**config.mk**
```make
export PLATFORM = ihp-sg13g2
export DESIGN_NAME = serial_deframer
export DESIGN_NICKNAME = d
export VERILOG_FILES = /design/src/rtl/serial_deframer.sv
export SDC_FILE = /design/constraint.sdc
export NUM_CORES = 1
export LEC_CHECK = 0
export ABC_AREA = 1
export BUFFER_PORTS_ARGS = -buffer_cell sg13g2_buf_2
export CAP_MARGIN = 40
export CELL_PAD_IN_SITES_DETAIL_PLACEMENT = 0
export CELL_PAD_IN_SITES_GLOBAL_PLACEMENT = 1
export CORE_MARGIN = 22
export CORE_UTILIZATION = 49
export CTS_CLUSTER_DIAMETER = 30
export DETAILED_ROUTE_END_ITERATION = 12
export HOLD_SLACK_MARGIN = 0.03
export PLACE_DENSITY = 0.88
export SYNTH_ARGS = -nofsm -noshare
export SYNTH_HDL_FRONTEND = slang
export SYNTH_SLANG_ARGS = --single-unit
```
**constraint.sdc**
```tcl
create_clock -name clk -period 1.9 [get_ports clk]
set_input_delay 0.095 -clock clk [delete_from_list [all_inputs] [get_ports clk]]
set_output_delay 0.095 -clock clk [all_outputs]
set_load 0.02 [all_outputs]
```
**src/rtl/serial_deframer.sv**
```systemverilog
// serial_deframer
//   Receive-side serial-to-parallel stage. Reassembles LSB-first words from a
//   single-bit stream aligned by a word-start marker. Completed words are
//   offered through a one-entry holding register with a valid/ready handshake.
//
// Ports
//   clk         clock, all logic on the rising edge
//   resetn      synchronous active-low reset
//   sin         serial data bit, LSB of each word first
//   frame       high in the cycle where sin carries bit 0 of a new word
//   dout        held word, meaningful while dout_valid is high
//   dout_valid  holding register contains an untransferred word
//   dout_ready  consumer accepts dout on an edge where dout_valid is high
//   busy        a word is partially assembled
//   overflow    one-cycle pulse: completed word dropped, holding register full
//   resync      one-cycle pulse: frame arrived mid-word, partial word dropped
module serial_deframer #(
    parameter int unsigned DATA_WIDTH = 16
) (
    input  logic                  clk,
    input  logic                  resetn,
    input  logic                  sin,
    input  logic                  frame,
    output logic [DATA_WIDTH-1:0] dout,
    output logic                  dout_valid,
    input  logic                  dout_ready,
    output logic                  busy,
    output logic                  overflow,
    output logic                  resync
);

    localparam int unsigned    CW   = $clog2(DATA_WIDTH);
    localparam logic [CW-1:0]  LAST = CW'(DATA_WIDTH - 1);

    typedef enum logic {
        IDLE  = 1'b0,
        SHIFT = 1'b1
    } state_t;

    state_t                  state_q, state_d;
    logic [CW-1:0]           cnt_q, cnt_d;
    logic [DATA_WIDTH-1:0]   shreg_q, shreg_d;
    logic [DATA_WIDTH-1:0]   dout_q, dout_d;
    logic                    valid_q, valid_d;
    logic                    overflow_q, overflow_d;
    logic                    resync_q, resync_d;
    logic                    complete;

    always_comb begin
        state_d    = state_q;
        cnt_d      = cnt_q;
        shreg_d    = shreg_q;
        dout_d     = dout_q;
        valid_d    = valid_q;
        overflow_d = 1'b0;
        resync_d   = 1'b0;
        complete   = 1'b0;

        case (state_q)
            IDLE: begin
                if (frame) begin
                    shreg_d    = '0;
                    shreg_d[0] = sin;
                    cnt_d      = CW'(1);
                    state_d    = SHIFT;
                end
            end
            SHIFT: begin
                if (frame) begin
                    // A new marker wins even on the final bit: restart the word.
                    resync_d   = 1'b1;
                    shreg_d    = '0;
                    shreg_d[0] = sin;
                    cnt_d      = CW'(1);
                end else begin
                    shreg_d[cnt_q] = sin;
                    if (cnt_q == LAST) begin
                        complete = 1'b1;
                        cnt_d    = '0;
                        state_d  = IDLE;
                    end else begin
                        cnt_d = cnt_q + CW'(1);
                    end
                end
            end
            default: state_d = IDLE;
        endcase

        // Holding register: a drain and a load may share the same edge.
        if (complete) begin
            if (!valid_q || dout_ready) begin
                dout_d  = shreg_d;
                valid_d = 1'b1;
            end else begin
                overflow_d = 1'b1;
            end
        end else if (valid_q && dout_ready) begin
            valid_d = 1'b0;
        end
    end

    always_ff @(posedge clk) begin
        if (!resetn) begin
            state_q    <= IDLE;
            cnt_q      <= '0;
            shreg_q    <= '0;
            dout_q     <= '0;
            valid_q    <= 1'b0;
            overflow_q <= 1'b0;
            resync_q   <= 1'b0;
        end else begin
            state_q    <= state_d;
            cnt_q      <= cnt_d;
            shreg_q    <= shreg_d;
            dout_q     <= dout_d;
            valid_q    <= valid_d;
            overflow_q <= overflow_d;
            resync_q   <= resync_d;
        end
    end

    assign dout       = dout_q;
    assign dout_valid = valid_q;
    assign busy       = (state_q == SHIFT);
    assign overflow   = overflow_q;
    assign resync     = resync_q;

endmodule
```
==> results of run 1 <==
metal layers:
layer | track usage, % | share of wire, % | wire [µm] | vias to the layer above
Metal5 | 0 | 0 | 0 | -
Metal4 | 0 | 1.9 | 124 | 0
Metal3 | 8.468 | 45 | 2863 | 25
Metal2 | 13.35 | 54 | 3439 | 767
Metal1 | - | - | - | 1006
logic make-up (layout without fill, tap and decap cells):
group           after synthesis  after routing  share of synthesized area, %
compound gates               40             40                         9.854
buf+inv                      39             79                         7.072
flops                        40             40                         50.92
other cells                   1             40                        0.1886
simple gates                150            150                         31.97
power groups by stage:
stage	Clock [W]	Sequential (W)	Combinational, W
6_report	0.000353	0.00115	0.0000661
5_1_grt	0.000401	0.00115	0.0000757
4_1_cts	0.000370	0.00115	0.0000659
3_5_place_dp	0	0.00116	0.0000656
3_3_place_gp	0	0.00116	0.0000650
2_1_floorplan	0	0.00116	0.0000436
per-stage QoR:
stage,setup WS (ns),hold WS (ns)
after floorplan,0.9142,0.2106
after global placement,0.6398,0.2981
after detailed placement,0.5616,0.3044
after CTS,0.5477,0.06245
after global routing,0.4350,0.05930
final,0.5774,0.06968
sequential cells by signal, summed over array words and instances, names as in the netlist:
| register | cells |
|---|---|
| busy | 1 |
| cnt_q | 4 |
| dout | 16 |
| dout_valid | 1 |
| overflow | 1 |
| resync | 1 |
| shreg_q | 16 |
cell type report:
| class | instances | area, µm² |
|---|---|---|
| inverter | 29 | 157.9 |
| clock buffer | 9 | 130.6 |
| sequential | 40 | 1960 |
| multi-input combinational | 190 | 1609 |
| timing repair buffer | 41 | 348.4 |
| fill | 454 | 3182 |
| tie | 40 | 290.3 |
critical path: stages (launching register included):
cell and delay, ns:
dfrbpq_1 0.25, nand2_2 0.12, nor2_2 0.12, nand3_1 0.23
buf_4 0.17, buf_1 0.13, a21oi_1 0.09, nor2b_1 0.10
layout by cell type, fill, tap and decap left out:
cell	netlist	final
a21oi_1	26	26
nand3b_1	1	1
nand2_1	45	45
nor2b_2	1	1
buf_2	2	24
nand3_1	17	17
nand2_2	2	2
tiehi	1	40
nor3_1	12	12
inv_1	29	29
buf_1	4	16
o21ai_1	11	11
nand2b_1	1	1
nor2_1	40	40
dfrbpq_1	40	40
nor2_2	7	7
a221oi_1	1	1
nor2b_1	24	24
a21oi_2	2	2
buf_4	3	10
path summary, 6_finish.rpt:
| kind | from | endpoint | depth (start not counted) |
|---|---|---|---|
| hold / removal | resetn | dout[4] | 3 |
| setup / recovery | cnt_q[0] | dout[13] | 7 |
| hold reg to reg | shreg_q[15] | shreg_q[15] | 2 |
| setup reg to reg | cnt_q[0] | dout[13] | 7 |
==> impl_metrics.json, run 1 <==
{
  "outcome": "completed",
  "cp.arrival_ns": 1.43,
  "antenna_cells": 0,
  "start_kind": "flip-flop",
  "worst_pin_slew_ns": 0.3395,
  "synth_top_area_share_pct": 50.92,
  "worstPathRequired_ns": 2.01,
  "ir_drop_mv": 2.415,
  "drtIter0Drc": 82,
  "layout.cells.non_filler": 349,
  "clk_pin_slew_ns": 0.04,
  "dp_hpwl_um": 4952,
  "setup_violations": 0,
  "hold_path_class": "in -> reg",
  "synth_area_leaders": "dfrbpq_1 51%, nand2_1 8.5%, nor2_1 7.5%, a21oi_1 6.1%, nor2b_1 5.7%",
  "slew_headroom_pct": 86.46,
  "insertion_delay_ns": 0.22,
  "grt_pass1_vias": 1788,
  "finalHoldViolations": 0,
  "yosys_warnings": 1,
  "power.switching_w": 0.0002328,
  "hold_buffers": 0,
  "drt_pre_antenna_iters": 4,
  "ys_seq_area_share_pct": 50.92,
  "synth.distinct_cells": 21,
  "rsz0062_at_grt": "no",
  "gr-total-overflow": 0,
  "layout_min_cycle_time_ns": 1.323,
  "via_per_inst": 5.152,
  "cts_resized": 0,
  "cp-end-kind": "flip-flop",
  "io_pins": 25,
  "io_buffers": 24,
  "p_int_w": 0.001334,
  "grt_max_degree": 9,
  "dieHeight_um": 132.6,
  "ys_seq_elements": 40,
  "track_usage_pct": 5.311,
  "switching_share_pct": 14.86,
  "synthTopCellsByCount": "45 x nand2_1, 40 x dfrbpq_1, 40 x nor2_1, 29 x inv_1, 26 x a21oi_1",
  "clkPwrFrac_pct": 22.5,
  "power_w": 0.001567,
  "yosysMostFrequentCell": "nand2_1",
  "design_area_um2": 4496,
  "antenna_found_initial": 0,
  "cts_tree": "built",
  "utilization_pct": 58.55,
  "pwr-share-seq_pct": 73.3,
  "leakage_nw": 208.7,
  "routabilityCongestion": 0.4967,
  "ys.flop_type": "dfrbpq_1",
  "grt_pass1_wl_um": 10250,
  "worstPathMaxFanout": 8,
  "die-area_um2": 17590,
  "pwr-share-comb_pct": 4.2,
  "synthCells": 270,
  "clock_sinks": 40,
  "start_util_pct": 50.12,
  "drive_gt1_share_pct": 13.18,
  "vias": 1798,
  "fanout_violations": 0,
  "clock-root-buffer": "buf_4",
  "totalWireLength_um": 6427,
  "fin_crit_sh_pct": 69.61,
  "ant_nets": 0,
  "synthToLayoutAreaGrowth_pct": 16.83,
  "fin_skew_ns": 0.003470,
  "p_per_area_nw_per_um2": 348.5,
  "synth_top_area_cell": "dfrbpq_1",
  "fin_nets": 356,
  "cts_buffer_depth": 2,
  "avgSynthCellArea_um2": 14.25,
  "dp.cells": 340,
  "r2r_slack_ns": 0.58,
  "timing.max_cap.violations": 0,
  "place_area_um2": 4365,
  "drc": 0,
  "fmax_mhz": 756.1,
  "numCtsBuffers": 9,
  "wire_per_inst_um": 18.42,
  "setup-tns-final_ns": 0,
  "die_x_um": 132.6,
  "crit_type": "reg -> reg",
  "core-area_um2": 7679,
  "cts_setup_buffers": 0,
  "row_count": 23,
  "syn_area_um2": 3848,
  "maxSlewViolCount": 0,
  "num_tap_cells": 0,
  "htree_levels": 3
}
(Power assumes the default switching activity.)
==> inputs of run 2 (changes only) <==
Settings changed: CORE_UTILIZATION 49 to 45, PLACE_DENSITY 0.88 to 0.81.
Clock period 1.9 ns to 1.4 ns, I/O delays scaled along.
==> impl_metrics.json, run 2 (same netlist as run 1, synthesis figures left out) <==
{
  "hold_buffers": 0,
  "cts_setup_buffers": 0,
  "grt_use_metal2_pct": 12.40,
  "drtIter0Drc": 46,
  "cp.arrival_ns": 1.33,
  "start_kind": "flip-flop",
  "finalHoldViolations": 0,
  "fanout_violations": 0,
  "htree_levels": 3,
  "gr-total-overflow": 0,
  "fmax_mhz": 817.2,
  "layout_common_cells": "45 x nand2_1, 40 x nor2_1, 40 x dfrbpq_1, 40 x tiehi, 29 x inv_1",
  "dieHeight_um": 136.5,
  "clock_sinks": 40,
  "antenna_cells": 0,
  "start_util_pct": 46.03,
  "fin_crit_sh_pct": 87.41,
  "layout_min_cycle_time_ns": 1.224,
  "hold_path_class": "in -> reg",
  "setup_violations": 0,
  "drc": 0,
  "worst_pin_slew_ns": 0.3036,
  "fin_nets": 356,
  "dp.cells": 340,
  "die_x_um": 136.5,
  "io_pins": 25,
  "grt_use_metal3_pct": 7.868,
  "final_common_cell": "nand2_1",
  "maxSlewViolCount": 0,
  "io_buffers": 24,
  "numCtsBuffers": 9,
  "place_area_um2": 4369,
  "timing.max_cap.violations": 0,
  "ant_nets": 0,
  "slew_headroom_pct": 87.89,
  "metal4_usage_pct": 0,
  "outcome": "completed",
  "fin_skew_ns": 0.004221,
  "p_per_area_nw_per_um2": 471.9,
  "worstPathMaxFanout": 8,
  "grt_max_degree": 9,
  "cts_tree": "built",
  "leakage_nw": 250.0,
  "via_per_inst": 5.029,
  "grt_pass1_wl_um": 9835,
  "wire_per_inst_um": 17.56,
  "synthToLayoutAreaGrowth_pct": 16.93,
  "layout.cells.non_filler": 349,
  "rsz0062_at_grt": "no",
  "core-area_um2": 8361,
  "cp-end-kind": "flip-flop",
  "die-area_um2": 18630,
  "crit_type": "reg -> reg",
  "num_tap_cells": 0,
  "routabilityCongestion": 0.4696,
  "cts_resized": 0,
  "totalWireLength_um": 6129,
  "row_count": 24,
  "track_usage_pct": 4.928,
  "drive_gt1_share_pct": 13.75,
  "worstPathRequired_ns": 1.50,
  "ir_drop_mv": 6.550,
  "setup-tns-final_ns": 0,
  "vias": 1755,
  "grt_pass1_vias": 1814,
  "insertion_delay_ns": 0.23,
  "clock-root-buffer": "buf_4",
  "dp_hpwl_um": 4796,
  "design_area_um2": 4500,
  "drt_pre_antenna_iters": 4,
  "antenna_found_initial": 0,
  "cts_buffer_depth": 2,
  "clk_pin_slew_ns": 0.04,
  "top_usage_layer": "Metal2",
  "power_w": 0.002124
}
run 2: changes by cell type in the layout (fill, tap and decap cells not counted):
cell | before | now
buf_1 | 16 | 14
buf_2 | 24 | 26
run 2: area by class of cell:
class	count	area, µm²
tie	40	290.3
multi-input combinational	190	1609
timing repair buffer	41	352.0
clock buffer	9	130.6
sequential	40	1960
inverter	29	157.9
fill	507	3861
run 2: layer usage:
metal / part of all wire [%] / wire length (µm) / vias up
Metal1: - / - / 1006
Metal2: 54 / 3331 / 735
Metal3: 44 / 2724 / 14
Metal4: 1.2 / 74 / 0
Metal5: 0 / 0 / -
run 2: power by group:
part | internal (W) | switching (W) | total (W)
sequential | 0.00155 | 0.00000522 | 0.00156
combinational | 0.0000236 | 0.0000650 | 0.0000887
clock | 0.000235 | 0.000242 | 0.000477
run 2: critical path, cell delays in order, from the launching register on:
cell and delay, ns:
dfrbpq_1 0.24, nand2_2 0.11, nor2_2 0.11, nand3_1 0.23, buf_1 0.21, a21oi_1 0.09
nor2b_1 0.10
run 2: final timing paths:
path / start / endpoint / slack [ns] / cells past startpoint
max: cnt_q[0] / dout[7] / 0.18 / 6
max reg2reg: cnt_q[0] / dout[7] / 0.18 / 6
min reg2reg: shreg_q[15] / shreg_q[15] / 0.33 / 2
min: resetn / dout[1] / 0.05 / 3
run 2: per-stage QoR:
stage	hold slack [ns]	util, %	setup slack, ns
2_1_floorplan	0.1856	-	0.4142
3_3_place_gp	0.2725	52.26	0.2135
3_5_place_dp	0.2816	52.26	0.1738
4_1_cts	0.03597	53.82	0.1590
5_1_grt	0.05222	53.82	0.03055
6_report	0.04672	53.82	0.1763
==> inputs of run 3 (changes only) <==
Settings changed: RECOVER_POWER set to 50.
==> impl_metrics.json, run 3 (same netlist as run 1, synthesis figures left out) <==
{
  "layout_common_cells": "46 x nand2_1, 41 x nor2_1, 40 x dfrbpq_1, 40 x tiehi, 34 x buf_1",
  "utilization_pct": 53.30,
  "io_buffers": 24,
  "finalHoldViolations": 0,
  "cts_setup_buffers": 0,
  "drt_pre_antenna_iters": 4,
  "slew_headroom_pct": 88.00,
  "layout_min_cycle_time_ns": 1.211,
  "cts_buffer_depth": 2,
  "design_area_um2": 4456,
  "leakage_nw": 249.3,
  "fmax_mhz": 825.5,
  "wire_per_inst_um": 17.47,
  "via_per_inst": 5.037,
  "synthToLayoutAreaGrowth_pct": 15.79,
  "cp-end-kind": "flip-flop",
  "insertion_delay_ns": 0.23,
  "fin_crit_sh_pct": 86.53,
  "gr-total-overflow": 0,
  "worst_pin_slew_ns": 0.3009,
  "power_w": 0.002122,
  "worstPathMaxFanout": 8,
  "cts_resized": 0,
  "p_per_area_nw_per_um2": 476.2,
  "totalWireLength_um": 6098,
  "fanout_violations": 0,
  "dieHeight_um": 136.5,
  "ir_drop_mv": 5.025,
  "row_count": 24,
  "worstPathRequired_ns": 1.50,
  "drive_gt1_share_pct": 7.450,
  "grt_pass1_vias": 1814,
  "num_tap_cells": 0,
  "place_area_um2": 4369,
  "cp.arrival_ns": 1.32,
  "grt_pass1_wl_um": 9835,
  "grt_max_degree": 9,
  "htree_levels": 3,
  "die-area_um2": 18630,
  "hold_path_class": "in -> reg",
  "ant_nets": 0,
  "vias": 1758,
  "drc": 0,
  "maxSlewViolCount": 0,
  "antenna_cells": 0,
  "track_usage_pct": 4.928,
  "fin_nets": 356,
  "clock-root-buffer": "buf_4",
  "clk_pin_slew_ns": 0.04,
  "crit_type": "reg -> reg",
  "start_util_pct": 46.03,
  "clock_sinks": 40,
  "holdWs_ns": 0.04670,
  "numCtsBuffers": 9,
  "final_common_cell": "nand2_1",
  "start_kind": "flip-flop",
  "outcome": "completed",
  "cts_tree": "built",
  "core-area_um2": 8361,
  "fill_cells": 517,
  "timing.max_cap.violations": 0,
  "die_x_um": 136.5,
  "setup_violations": 0,
  "fin_skew_ns": 0.004221,
  "antenna_found_initial": 0,
  "io_pins": 25,
  "drtIter0Drc": 41,
  "setup-tns-final_ns": 0,
  "routabilityCongestion": 0.4696,
  "dp_hpwl_um": 4796,
  "hold_buffers": 0,
  "rsz0062_at_grt": "no"
}
-- run 3: per-layer routing --
layer   wire length [µm]  vias up  global-route usage (%)
Metal1                 -     1004                       -
Metal2              3264      739                   12.40
Metal3              2733       15                   7.868
Metal4               100        0                       0
Metal5                 0        -                       0
-- run 3: path summary, 6_finish.rpt --
check	from	endpoint	depth (start not counted)	slack, ns
hold / removal	resetn	dout[1]	3	0.05
setup / recovery	cnt_q[0]	dout[7]	6	0.19
hold reg to reg	shreg_q[15]	shreg_q[15]	2	0.33
setup reg to reg	cnt_q[0]	dout[7]	6	0.19
-- run 3: cell type report --
class,count,area [µm²],share of cell area [%]
inverter,29,157.9,3.542
tie,40,290.3,6.515
clock buffer,9,130.6,2.932
multi-input combinational,190,1602,35.95
timing repair buffer,41,315.7,7.085
sequential,40,1960,43.97
-- run 3: where the power goes --
group	internal [W]	switching, W
clock network	0.000235	0.000242
registers	0.00155	0.00000499
logic	0.0000228	0.0000646
total	0.00181	0.000311
-- run 3: worst max-delay path, stage by stage (launching register included) --
cell and delay [ns]:
dfrbpq_1 0.24, nand2_2 0.11, nor2_2 0.10, nand3_1 0.22, buf_1 0.21, a21oi_1 0.09
nor2b_1 0.10
-- run 3: metrics by stage --
step	setup slack, ns	cells
after floorplan	0.4142	309
after global routing	0.04633	349
after CTS	0.1590	349
final	0.1886	349
after global placement	0.2135	340
after detailed placement	0.1738	340
